[src/rtl/gl_fb_writer.sv]
// Framebuffer writer: pops pixels from the raster FIFO, clips them, and writes them to memory.
// Also fills the whole framebuffer with a clear colour on request.
module gl_fb_writer #(
   parameter logic [31:0] FB_BASE   = 32'h4000_0000,
   parameter int unsigned FB_WIDTH  = 640,
   parameter int unsigned FB_HEIGHT = 480
) (
   input  logic        clk,
   input  logic        reset,
   input  logic [95:0] pixel_fifo_dout,
   input  logic        pixel_fifo_empty,
   output logic        pixel_fifo_rd_en,
   input  logic        clear_start,
   input  logic [31:0] clear_color,
   output logic        clear_done,
   output logic        busy,
   output logic        mem_req,
   output logic [31:0] mem_addr,
   output logic [31:0] mem_wdata,
   output logic [3:0]  mem_be,
   input  logic        mem_ack,
   output logic [31:0] pixels_written,
   output logic [31:0] pixels_clipped
);
   localparam logic [31:0] WIDTH32  = 32'(FB_WIDTH);
   localparam logic [31:0] HEIGHT32 = 32'(FB_HEIGHT);
   localparam logic [31:0] LAST_IDX = 32'(FB_WIDTH * FB_HEIGHT - 1);

   typedef enum logic [2:0] {IDLE, POP, LATCH, CHECK, WRITE, CLEAR} state_t;

   state_t      state, state_nxt;
   logic [31:0] x_q, y_q, x_nxt, y_nxt;
   logic [23:0] col_q, col_nxt, clr_q, clr_nxt;
   logic [31:0] idx_q, idx_nxt;
   logic        pend_q, pend_nxt;
   logic        rd_en_nxt, req_nxt, done_nxt, busy_nxt;
   logic [31:0] addr_nxt, wdata_nxt, written_nxt, clipped_nxt;
   logic        ack_c;
   logic        unused_bits;

   assign ack_c       = mem_req && mem_ack;
   assign unused_bits = ^{pixel_fifo_dout[31:24], clear_color[31:24]};

   // State and registered outputs
   always_ff @(posedge clk) begin
      if (!reset) begin
         state            <= IDLE;
         x_q              <= '0;
         y_q              <= '0;
         col_q            <= '0;
         clr_q            <= '0;
         idx_q            <= '0;
         pend_q           <= 1'b0;
         pixel_fifo_rd_en <= 1'b0;
         clear_done       <= 1'b0;
         busy             <= 1'b0;
         mem_req          <= 1'b0;
         mem_addr         <= '0;
         mem_wdata        <= '0;
         mem_be           <= '0;
         pixels_written   <= '0;
         pixels_clipped   <= '0;
      end else begin
         state            <= state_nxt;
         x_q              <= x_nxt;
         y_q              <= y_nxt;
         col_q            <= col_nxt;
         clr_q            <= clr_nxt;
         idx_q            <= idx_nxt;
         pend_q           <= pend_nxt;
         pixel_fifo_rd_en <= rd_en_nxt;
         clear_done       <= done_nxt;
         busy             <= busy_nxt;
         mem_req          <= req_nxt;
         mem_addr         <= addr_nxt;
         mem_wdata        <= wdata_nxt;
         mem_be           <= {4{req_nxt}};
         pixels_written   <= written_nxt;
         pixels_clipped   <= clipped_nxt;
      end
   end

   // Next state and next output values
   always_comb begin
      state_nxt   = state;
      x_nxt       = x_q;
      y_nxt       = y_q;
      col_nxt     = col_q;
      clr_nxt     = clr_q;
      idx_nxt     = idx_q;
      pend_nxt    = pend_q;
      rd_en_nxt   = 1'b0;
      done_nxt    = 1'b0;
      req_nxt     = mem_req;
      addr_nxt    = mem_addr;
      wdata_nxt   = mem_wdata;
      written_nxt = pixels_written;
      clipped_nxt = pixels_clipped;

      case (state)
         IDLE: begin
            if (pend_q || clear_start) begin
               state_nxt = CLEAR;
               idx_nxt   = '0;
               clr_nxt   = clear_color[23:0];
               req_nxt   = 1'b1;
               addr_nxt  = FB_BASE;
               wdata_nxt = {8'h00, clear_color[23:0]};
            end else if (!pixel_fifo_empty) begin
               state_nxt = POP;
               rd_en_nxt = 1'b1;
            end
         end
         POP: begin
            if (clear_start) pend_nxt = 1'b1;
            state_nxt = LATCH;
         end
         LATCH: begin
            if (clear_start) pend_nxt = 1'b1;
            x_nxt     = pixel_fifo_dout[95:64];
            y_nxt     = pixel_fifo_dout[63:32];
            col_nxt   = pixel_fifo_dout[23:0];
            state_nxt = CHECK;
         end
         CHECK: begin
            if (clear_start) pend_nxt = 1'b1;
            if (x_q >= WIDTH32 || y_q >= HEIGHT32) begin
               clipped_nxt = pixels_clipped + 32'd1;
               state_nxt   = IDLE;
            end else begin
               addr_nxt  = FB_BASE + ((y_q * WIDTH32 + x_q) << 2);
               wdata_nxt = {8'h00, col_q};
               req_nxt   = 1'b1;
               state_nxt = WRITE;
            end
         end
         WRITE: begin
            if (clear_start) pend_nxt = 1'b1;
            if (ack_c) begin
               req_nxt     = 1'b0;
               written_nxt = pixels_written + 32'd1;
               state_nxt   = IDLE;
            end
         end
         CLEAR: begin
            // Request drops for one cycle between clear beats, as for pixel writes
            if (ack_c) begin
               req_nxt = 1'b0;
               if (idx_q == LAST_IDX) begin
                  done_nxt  = 1'b1;
                  pend_nxt  = 1'b0;
                  state_nxt = IDLE;
               end else begin
                  idx_nxt = idx_q + 32'd1;
               end
            end else if (!mem_req) begin
               req_nxt   = 1'b1;
               addr_nxt  = FB_BASE + (idx_q << 2);
               wdata_nxt = {8'h00, clr_q};
            end
         end
         default: state_nxt = IDLE;
      endcase

      busy_nxt = (state_nxt != IDLE) || pend_nxt;
   end
endmodule

[config.mk]
export PLATFORM = asap7
export DESIGN_NAME = gl_fb_writer
export DESIGN_NICKNAME = d
export VERILOG_FILES = /design/src/rtl/gl_fb_writer.sv
export SDC_FILE = /design/constraint.sdc
export NUM_CORES = 1
export LEC_CHECK = 0
export BUFFER_PORTS_ARGS = -buffer_cell BUFx2_ASAP7_75t_R
export CAP_MARGIN = 20
export CORE_MARGIN = 1
export CORE_UTILIZATION = 40
export CORNER = BC
export CTS_BUF_LIST = BUFx4_ASAP7_75t_R
export CTS_CLUSTER_DIAMETER = 20
export DETAILED_ROUTE_END_ITERATION = 16
export SLEW_MARGIN = 20
export SYNTH_ARGS = -nofsm -noshare
export SYNTH_HDL_FRONTEND = slang
export SYNTH_SLANG_ARGS = --single-unit
[constraint.sdc]
# times in ps, capacitances in fF
create_clock -name clk -period 653 [get_ports clk]
set_clock_uncertainty 20 [all_clocks]
set_input_delay 32.65 -clock clk [delete_from_list [all_inputs] [get_ports clk]]
set_output_delay 32.65 -clock clk [all_outputs]
set_load 1 [all_outputs]
==> impl_metrics.ini, run 1 <==
[routing]
drc = 0
drt-vias-per-instance = 6.98
wire_per_inst_um = 2.09
wl_m3_um = 2820
drtIter0Drc = 436
wl_m2_um = 2170
wirelength_um = 5660
route.vias.total = 18900
ant_nets = 0
first_pass_iters = 4
dr_wl_m4_um = 437

[synthesis]
yosysSeqAreaShare_pct = 34.4
synthTopCellsByCount = DFFHQNx1, INVx1, NAND2x1
synth_flop_cell = DFFHQNx1
synth_area_leader_cell = DFFHQNx1
yosysMostFrequentCell = DFFHQNx1
synthCells = 1809
yosys_warnings = 1
synth_top_cell_area_share_pct = 34.4
ys_async_sr_fraction_pct = 0
synth_area_leaders = DFFHQNx1, OA211x2, NAND2x1
ys_seq_elements = 270
netlist_area_sq_um = 229
yosysUniqueCellTypes = 46
synth.avg_cell_area_sq_um = 0.127

[sta]
holdWs_ps = 5.23
drv_slew = 0
final_hold_viol_count = 0
slew_headroom_pct = 27.5
fin_crit_ps = 539
rsz0062_at_grt = no
setup-tns-final_ps = 0
worstMarginPinSlew_ps = 232
fmax_ghz = 1.86
fin_crit_sh_pct = 82.5
setup_viol = 0

[die]
die_h_um = 25.9
fp-row-count = 88
die_x_um = 25.9
core_area_sq_um = 567
start_util_pct = 40.4
io_pins = 269
die_area_sq_um = 672

[global_route]
grt_use_total_pct = 9.72
grt_pass1_vias = 17700
grt_pass1_wl_um = 8660
grt_start_max_net_pins = 100
gr-total-overflow = 0

[setup_path]
reg2reg_to = mem_addr[31]
cp-startpoint = y_q[10]
r2r_slack_ps = 114
start_kind = flop
timing.rr.start = y_q[10]
worstSetupPathType = reg2reg
reg2regPathDepth = 14
required_ps = 700
critPathCaptureType = flop
arrival_ps = 586
path_max_fanout = 14
crit_path_end = mem_addr[31]

[status]
outcome = finished clean

[power_and_ir_drop]
ir_drop_v = 0.00450
p_leak_nw = 188
finalPower_w = 0.00294
p_per_area_nw_per_um2 = 10200

[final_layout]
fillers = 2846
layout-drive-gt1-share_pct = 53.6
stdcell_area_sq_um = 289
diodes = 0
synthToLayoutAreaGrowth_pct = 26.1
fin_nets = 2638

[clock_tree]
cts_hold_buf = 441
cts_tree = done
cts-root-buf = BUFx4
clockBufferDepth = 3
cts_setup_buffers = 0
cts_resized = 0
clock_sinks = 270
h-tree-depth = 2
numCtsBuffers = 48
path_clk_slew_ps = 14
clkLatencyLatePin_ps = 77

[placed_design]
dp_hpwl_um = 3750
placed_area_sq_um = 243
portBuffers = 242
place_congestion = 0.570

[min_path]
min_path_type = in2reg
min_from = pixel_fifo_dout[81]

[flow_run]
maxCapViolCount = 0
[state kept, by name (all words and copies together) (netlist names), 24 cells and up]
| register | flops |
|---|---|
| idx_q | 32 |
| pixels_clipped | 32 |
| pixels_written | 32 |
| x_q | 32 |
| y_q | 32 |
| mem_addr | 30 |
| clr_q | 24 |
| col_q | 24 |
| mem_wdata | 24 |
[worst min path at each step]
stage	slack, ps	end	cells past startpoint
2_1_floorplan	14	state[1]	1
4_1_cts	-12	x_q[18]	5
5_1_grt	0.1	x_q[17]	6
3_3_place_gp	26	mem_addr[31]	2
3_5_place_dp	26	mem_addr[31]	2
6_report	5	x_q[17]	6
[cell families (layout without fill, tap and decap cells)]
family	after synthesis	after routing	synth area share, %
AO/OA/AOI/OAI	411	411	21.8
XOR/XNOR	122	122	8.56
adder cells (fa/ha/maj)	23	23	1.51
buffers and inverters	336	1050	8.12
flip-flops	270	270	34.4
other	1	10	0.0191
AND/OR/NAND/NOR	646	646	25.6
[metrics by stage]
| step | util [%] | cells | setup WS (ps) |
|---|---|---|---|
| 5_1_grt | 50.9 | 2708 | 97.7 |
| 3_5_place_dp | 42.9 | 2117 | 111 |
| 4_1_cts | 50.0 | 2641 | 116 |
| 2_1_floorplan | - | 1818 | 165 |
| 3_3_place_gp | 42.9 | 2117 | 111 |
| 6_report | 50.9 | 2708 | 114 |
[power by group]
group / switching, W / internal (W)
logic: 0.000644 / 0.000782
clock network: 0.000245 / 0.000263
registers: 0.000155 / 0.000855
[routing by layer]
| layer | share of wire [%] | track usage [%] |
|---|---|---|
| M5 | 4.1 | 2.93 |
| M6 | 0 | 0 |
| M7 | 0 | 0 |
| M3 | 50 | 20.2 |
| M4 | 7.7 | 2.12 |
| M2 | 38 | 21.9 |
[cell usage in the layout (no fill, tap or decap), types with 13 or more instances in the layout]
cell type,Yosys,final
BUFx2,126,749
DFFHQNx1,270,270
INVx1,207,207
NAND2x1,190,190
OA211x2,166,166
OR3x1,94,93
XNOR2x2,90,90
AND3x1,88,88
OR2x2,79,79
AND2x2,74,74
BUFx4,0,71
AO21x1,68,68
NOR2x1,37,37
OA21x2,34,34
OR4x1,31,31
XOR2x2,30,30
OAI21x1,28,28
OAI22x1,27,27
AO221x1,24,24
AND4x1,22,22
MAJx2,17,17
OR5x1,15,15
AOI21x1,13,13
[layout make-up]
type | count | area, sq um | area share [%]
Clock buffer | 71 | 7.25 | 2.51
Tap cell | 176 | 5.13 | 1.78
Clock inverter | 12 | 0.787 | 0.273
Timing Repair Buffer | 760 | 55.6 | 19.3
Tie cell | 10 | 0.437 | 0.152
Inverter | 207 | 9.05 | 3.14
Multi-Input combinational cell | 1202 | 132 | 45.6
Sequential cell | 270 | 78.7 | 27.3
[worst max-delay path, stage by stage, from the launching register on]
cell	delay (ps)
DFFHQNx1	69
OR2x2	33
FAx1	97
NAND2x1	47
OA21x2	25
OA31x2	26
OA21x2	19
XNOR2x2	25
XNOR2x2	28
OR4x1	27
OA221x2	29
OR4x1	29
NAND3x1	13
XNOR2x2	23
AO32x1	17
No activity file was read; power rests on OpenSTA's default activity.
==> run 2, diff against run 1 <==
==> constraint.sdc (replaced) <==
# times in ps, capacitances in fF
create_clock -name clk -period 460 [get_ports clk]
set_clock_uncertainty 20 [all_clocks]
set_input_delay 23 -clock clk [delete_from_list [all_inputs] [get_ports clk]]
set_output_delay 23 -clock clk [all_outputs]
set_load 1 [all_outputs]
==> impl_metrics.ini, run 2 (same netlist as run 1, synthesis figures left out) <==
[placed_design]
dp_hpwl_um = 3860
portBuffers = 242
place_congestion = 0.562

[final_layout]
diodes = 0
final_common_cell = BUFx2
fin_nets = 2787
utilization_pct = 53.1
layout-drive-gt1-share_pct = 56.3
synthToLayoutAreaGrowth_pct = 31.7
final_cell_mix = BUFx2, DFFHQNx1, INVx1

[clock_tree]
clkLatencyLatePin_ps = 76
clockBufferDepth = 3
path_clk_slew_ps = 13
cts_tree = done
h-tree-depth = 2
cts-root-buf = BUFx4
numCtsBuffers = 48
clock_sinks = 270

[setup_path]
worstSetupPathType = reg2reg
required_ps = 505
start_kind = flop
path_max_fanout = 7
arrival_ps = 493
critPathCaptureType = flop

[global_route]
grt_pass1_wl_um = 8750
gr-total-overflow = 0
grt_start_max_net_pins = 98
grt_pass1_vias = 18000
grt_use_total_pct = 9.85

[sta]
slew_headroom_pct = 30.4
drv_slew = 0
fin_crit_ps = 448
final_hold_viol_count = 0
rsz0062_at_grt = no
fin_crit_sh_pct = 97.5
setup_viol = 0
holdWs_ps = 5.42
fmax_ghz = 2.23
worstMarginPinSlew_ps = 223

[routing]
drt-vias-per-instance = 6.85
ant_nets = 0
drtIter0Drc = 416
wire_per_inst_um = 2.04
first_pass_iters = 4
drc = 0
route.vias.total = 19600
wirelength_um = 5840

[flow_run]
maxCapViolCount = 0

[die]
start_util_pct = 40.4
io_pins = 269
die_area_sq_um = 672
fp-row-count = 88
die_h_um = 25.9
die_x_um = 25.9
core_area_sq_um = 567

[min_path]
min_path_type = in2reg

[status]
outcome = finished clean

[power_and_ir_drop]
p_per_area_nw_per_um2 = 14300
p_leak_nw = 202
ir_drop_v = 0.00436
==> run 2: cell count changes in the layout (fill, tap and decap cells not counted), sizes merged <==
cell  before  now
BUF      831  987
INV      219  215
==> run 2: critical path, stage by stage, from the launching register on <==
cell      delay [ps]
DFFHQNx1          43
BUFx3             22
OR2x2             19
OA33x2            28
AND4x1            18
AO21x1            22
OR2x2             21
OR4x1             33
OR3x1             26
OR5x1             37
OR5x1             41
OR4x1             33
OR3x1             26
OR2x2             21
XNOR2x1            9
AND2x2            16
==> run 2: layout make-up <==
type	count	area (sq um)
Inverter	207	9.05
Fill cell	2807	266
Clock inverter	8	0.510
Multi-Input combinational cell	1202	132
Clock buffer	78	7.96
Sequential cell	270	78.7
Tap cell	176	5.13
Timing Repair Buffer	909	67.9
Tie cell	10	0.437
==> run 2: path summary, 6_finish.rpt <==
path | to | slack, ps | cells after the start | start
min reg2reg | pixels_written[5] | 28 | 2 | pixels_written[5]
min | pixel_fifo_rd_en | 5 | 7 | pixel_fifo_empty
max reg2reg | pixels_clipped[31] | 12 | 15 | y_q[8]
max | pixels_clipped[31] | 12 | 15 | y_q[8]
==> run 2: routing by layer <==
metal / vias up / wire length (um) / global-route usage, %
M2: 10500 / 2260 / 22.3
M3: 1007 / 2890 / 20.2
M7: - / 0 / 0
M6: 0 / 0 / 0
M1: 7875 / - / -
M5: 0 / 208 / 2.61
M4: 229 / 479 / 2.74
==> run 2: power by group <==
group / leakage (nW) / total, W / internal (W) / switching, W
sequential: 44.2 / 0.00136 / 0.00121 / 0.000144
clock: 6.25 / 0.000747 / 0.000405 / 0.000342
combinational: 151 / 0.00221 / 0.00119 / 0.00102
==> run 2: what timing repair did <==
action                     CTS  global route
setup endpoints to repair    0             1
hold buffers               456           126
hold endpoints to repair   164            63
setup buffers                0             1
resized for setup            0             1
==> run 2: metrics by stage <==
stage                     power [W]  TNS (ps)  area, sq um  std cells  setup WS (ps)
after floorplan             0.00306     -17.3          229       1818          -17.3
after global placement      0.00336         0          250       2191           3.35
after detailed placement    0.00337         0          250       2191           3.28
after CTS                   0.00428         0          292       2733           8.46
after global routing        0.00446         0          301       2860           2.49
final                       0.00432         0          301       2860           11.7
==> run 3, diff against run 2 <==
==> constraint.sdc (replaced) <==
# times in ps, capacitances in fF
create_clock -name clk -period 533 [get_ports clk]
set_clock_uncertainty 20 [all_clocks]
set_input_delay 26.65 -clock clk [delete_from_list [all_inputs] [get_ports clk]]
set_output_delay 26.65 -clock clk [all_outputs]
set_load 1 [all_outputs]
==> impl_metrics.ini, run 3 (same netlist as run 1, synthesis figures left out) <==
[status]
outcome = finished clean

[die]
core_area_sq_um = 567
io_pins = 269
fp-row-count = 88
die_area_sq_um = 672
die_x_um = 25.9
start_util_pct = 40.4
die_h_um = 25.9

[global_route]
grt_pass1_vias = 17600
gr-total-overflow = 0
grt.m2_usage_pct = 22.3
grtUsagem3_pct = 20.0
grt_util_m4_pct = 2.56
top_usage_layer = M2
grt_pass1_wl_um = 8670
grt_start_max_net_pins = 107
grt_use_total_pct = 9.77

[sta]
holdWs_ps = 6.85
setup-tns-final_ps = 0
fin_crit_sh_pct = 93.8
final_hold_viol_count = 0
rsz0062_at_grt = no
setup_viol = 0
fmax_ghz = 2.00
worstMarginPinSlew_ps = 273
drv_slew = 0
fin_crit_ps = 500
slew_headroom_pct = 14.8

[final_layout]
final_cell_mix = BUFx2, DFFHQNx1, INVx1
diodes = 0
stdcell_area_sq_um = 295
synthToLayoutAreaGrowth_pct = 28.8
layout-drive-gt1-share_pct = 55.0
fillers = 2854
fin_nets = 2724
final_common_cell = BUFx2

[routing]
first_pass_iters = 4
route.vias.total = 19300
drc = 0
drtIter0Drc = 361
wirelength_um = 5840
wire_per_inst_um = 2.09
ant_nets = 0
drt-vias-per-instance = 6.92

[clock_tree]
path_clk_slew_ps = 13
cts_setup_buffers = 0
cts-root-buf = BUFx4
cts_hold_buf = 444
cts_resized = 0
cts_tree = done
h-tree-depth = 2
clock_sinks = 270
numCtsBuffers = 48
clkLatencyLatePin_ps = 75
clockBufferDepth = 3

[setup_path]
crit_path_end = mem_addr[31]
reg2regPathDepth = 15
r2r_slack_ps = 33
start_kind = flop
crit_slowest_cell = FAx1
path_max_fanout = 9
critPathCaptureType = flop
arrival_ps = 545
worstSetupPathType = reg2reg
crit_chain = FAx1 > INVx1 > NOR3x1 > AOI21x1 > AO211x2 > OA211x2 > XNOR2x2 > XOR2x2 > OR3x1 > OR4x1 > OA221x2 > OR4x1 > NAND3x1 > XNOR2x2 > AO32x1
required_ps = 579
timing.rr.start = y_q[6]
reg2reg_to = mem_addr[31]
cpPeakStageDelay_ps = 93
cp-startpoint = y_q[6]

[placed_design]
portBuffers = 242
place_congestion = 0.572
placed_area_sq_um = 245
dp_hpwl_um = 3810

[power_and_ir_drop]
p_leak_nw = 193
finalPower_w = 0.00363
p_per_area_nw_per_um2 = 12300
ir_drop_v = 0.00499

[flow_run]
maxCapViolCount = 0

[min_path]
min_path_type = in2reg
run 3: layout make-up:
| type | instances | area, sq um | share of cell area [%] |
|---|---|---|---|
| clock buffers | 71 | 7.25 | 2.46 |
| clock inverters | 6 | 0.437 | 0.148 |
| inverters | 207 | 9.05 | 3.07 |
| multi-input cells | 1202 | 132 | 44.6 |
| flip-flops and latches | 270 | 78.7 | 26.7 |
| well taps | 176 | 5.13 | 1.74 |
| tie cells | 10 | 0.437 | 0.148 |
| repair buffers | 846 | 62.2 | 21.1 |
run 3: worst min-delay path by stage:
stage	from	slack, ps	to	cells after the start
after floorplan	reset	8	state[1]	1
final	clear_start	7	pixel_fifo_rd_en	7
after global routing	clear_start	2	pixel_fifo_rd_en	7
after detailed placement	mem_addr[31]	26	mem_addr[31]	2
after CTS	pixel_fifo_dout[75]	-18	x_q[11]	5
after global placement	mem_addr[31]	26	mem_addr[31]	2
run 3: routing by layer:
metal  vias to the layer above  wire, um  share of wire (%)
M1                        7740         -                  -
M2                       10300      2200                 38
M3                        1017      2900                 50
M4                         230       515                8.8
M5                           4       219                3.8
M6                           2         0                  0
M7                           -         2              0.034
run 3: critical path, delay by kind of cell, from the launching register on:
kind | cells | cell delay [ps]
flops | 1 | 62
simple gates | 5 | 106
xor+xnor | 3 | 69
compound gates | 5 | 106
fa+ha+maj | 1 | 93
buf+inv | 1 | 31
run 3: metrics by stage:
step           util (%)  cells  setup slack (ps)
2_1_floorplan         -   1818              45.4
3_3_place_gp       43.3   2139              31.4
3_5_place_dp       43.3   2139              29.1
4_1_cts            50.3   2660              32.7
5_1_grt            52.0   2788              19.9
6_report           52.0   2788              33.1
run 3: where the power goes:
| group | internal [W] | switching (W) | total (W) |
|---|---|---|---|
| Sequential | 0.00105 | 0.000135 | 0.00118 |
| Combinational | 0.000979 | 0.000861 | 0.00184 |
| Clock | 0.000319 | 0.000290 | 0.000608 |
| Total | 0.00234 | 0.00128 | 0.00363 |
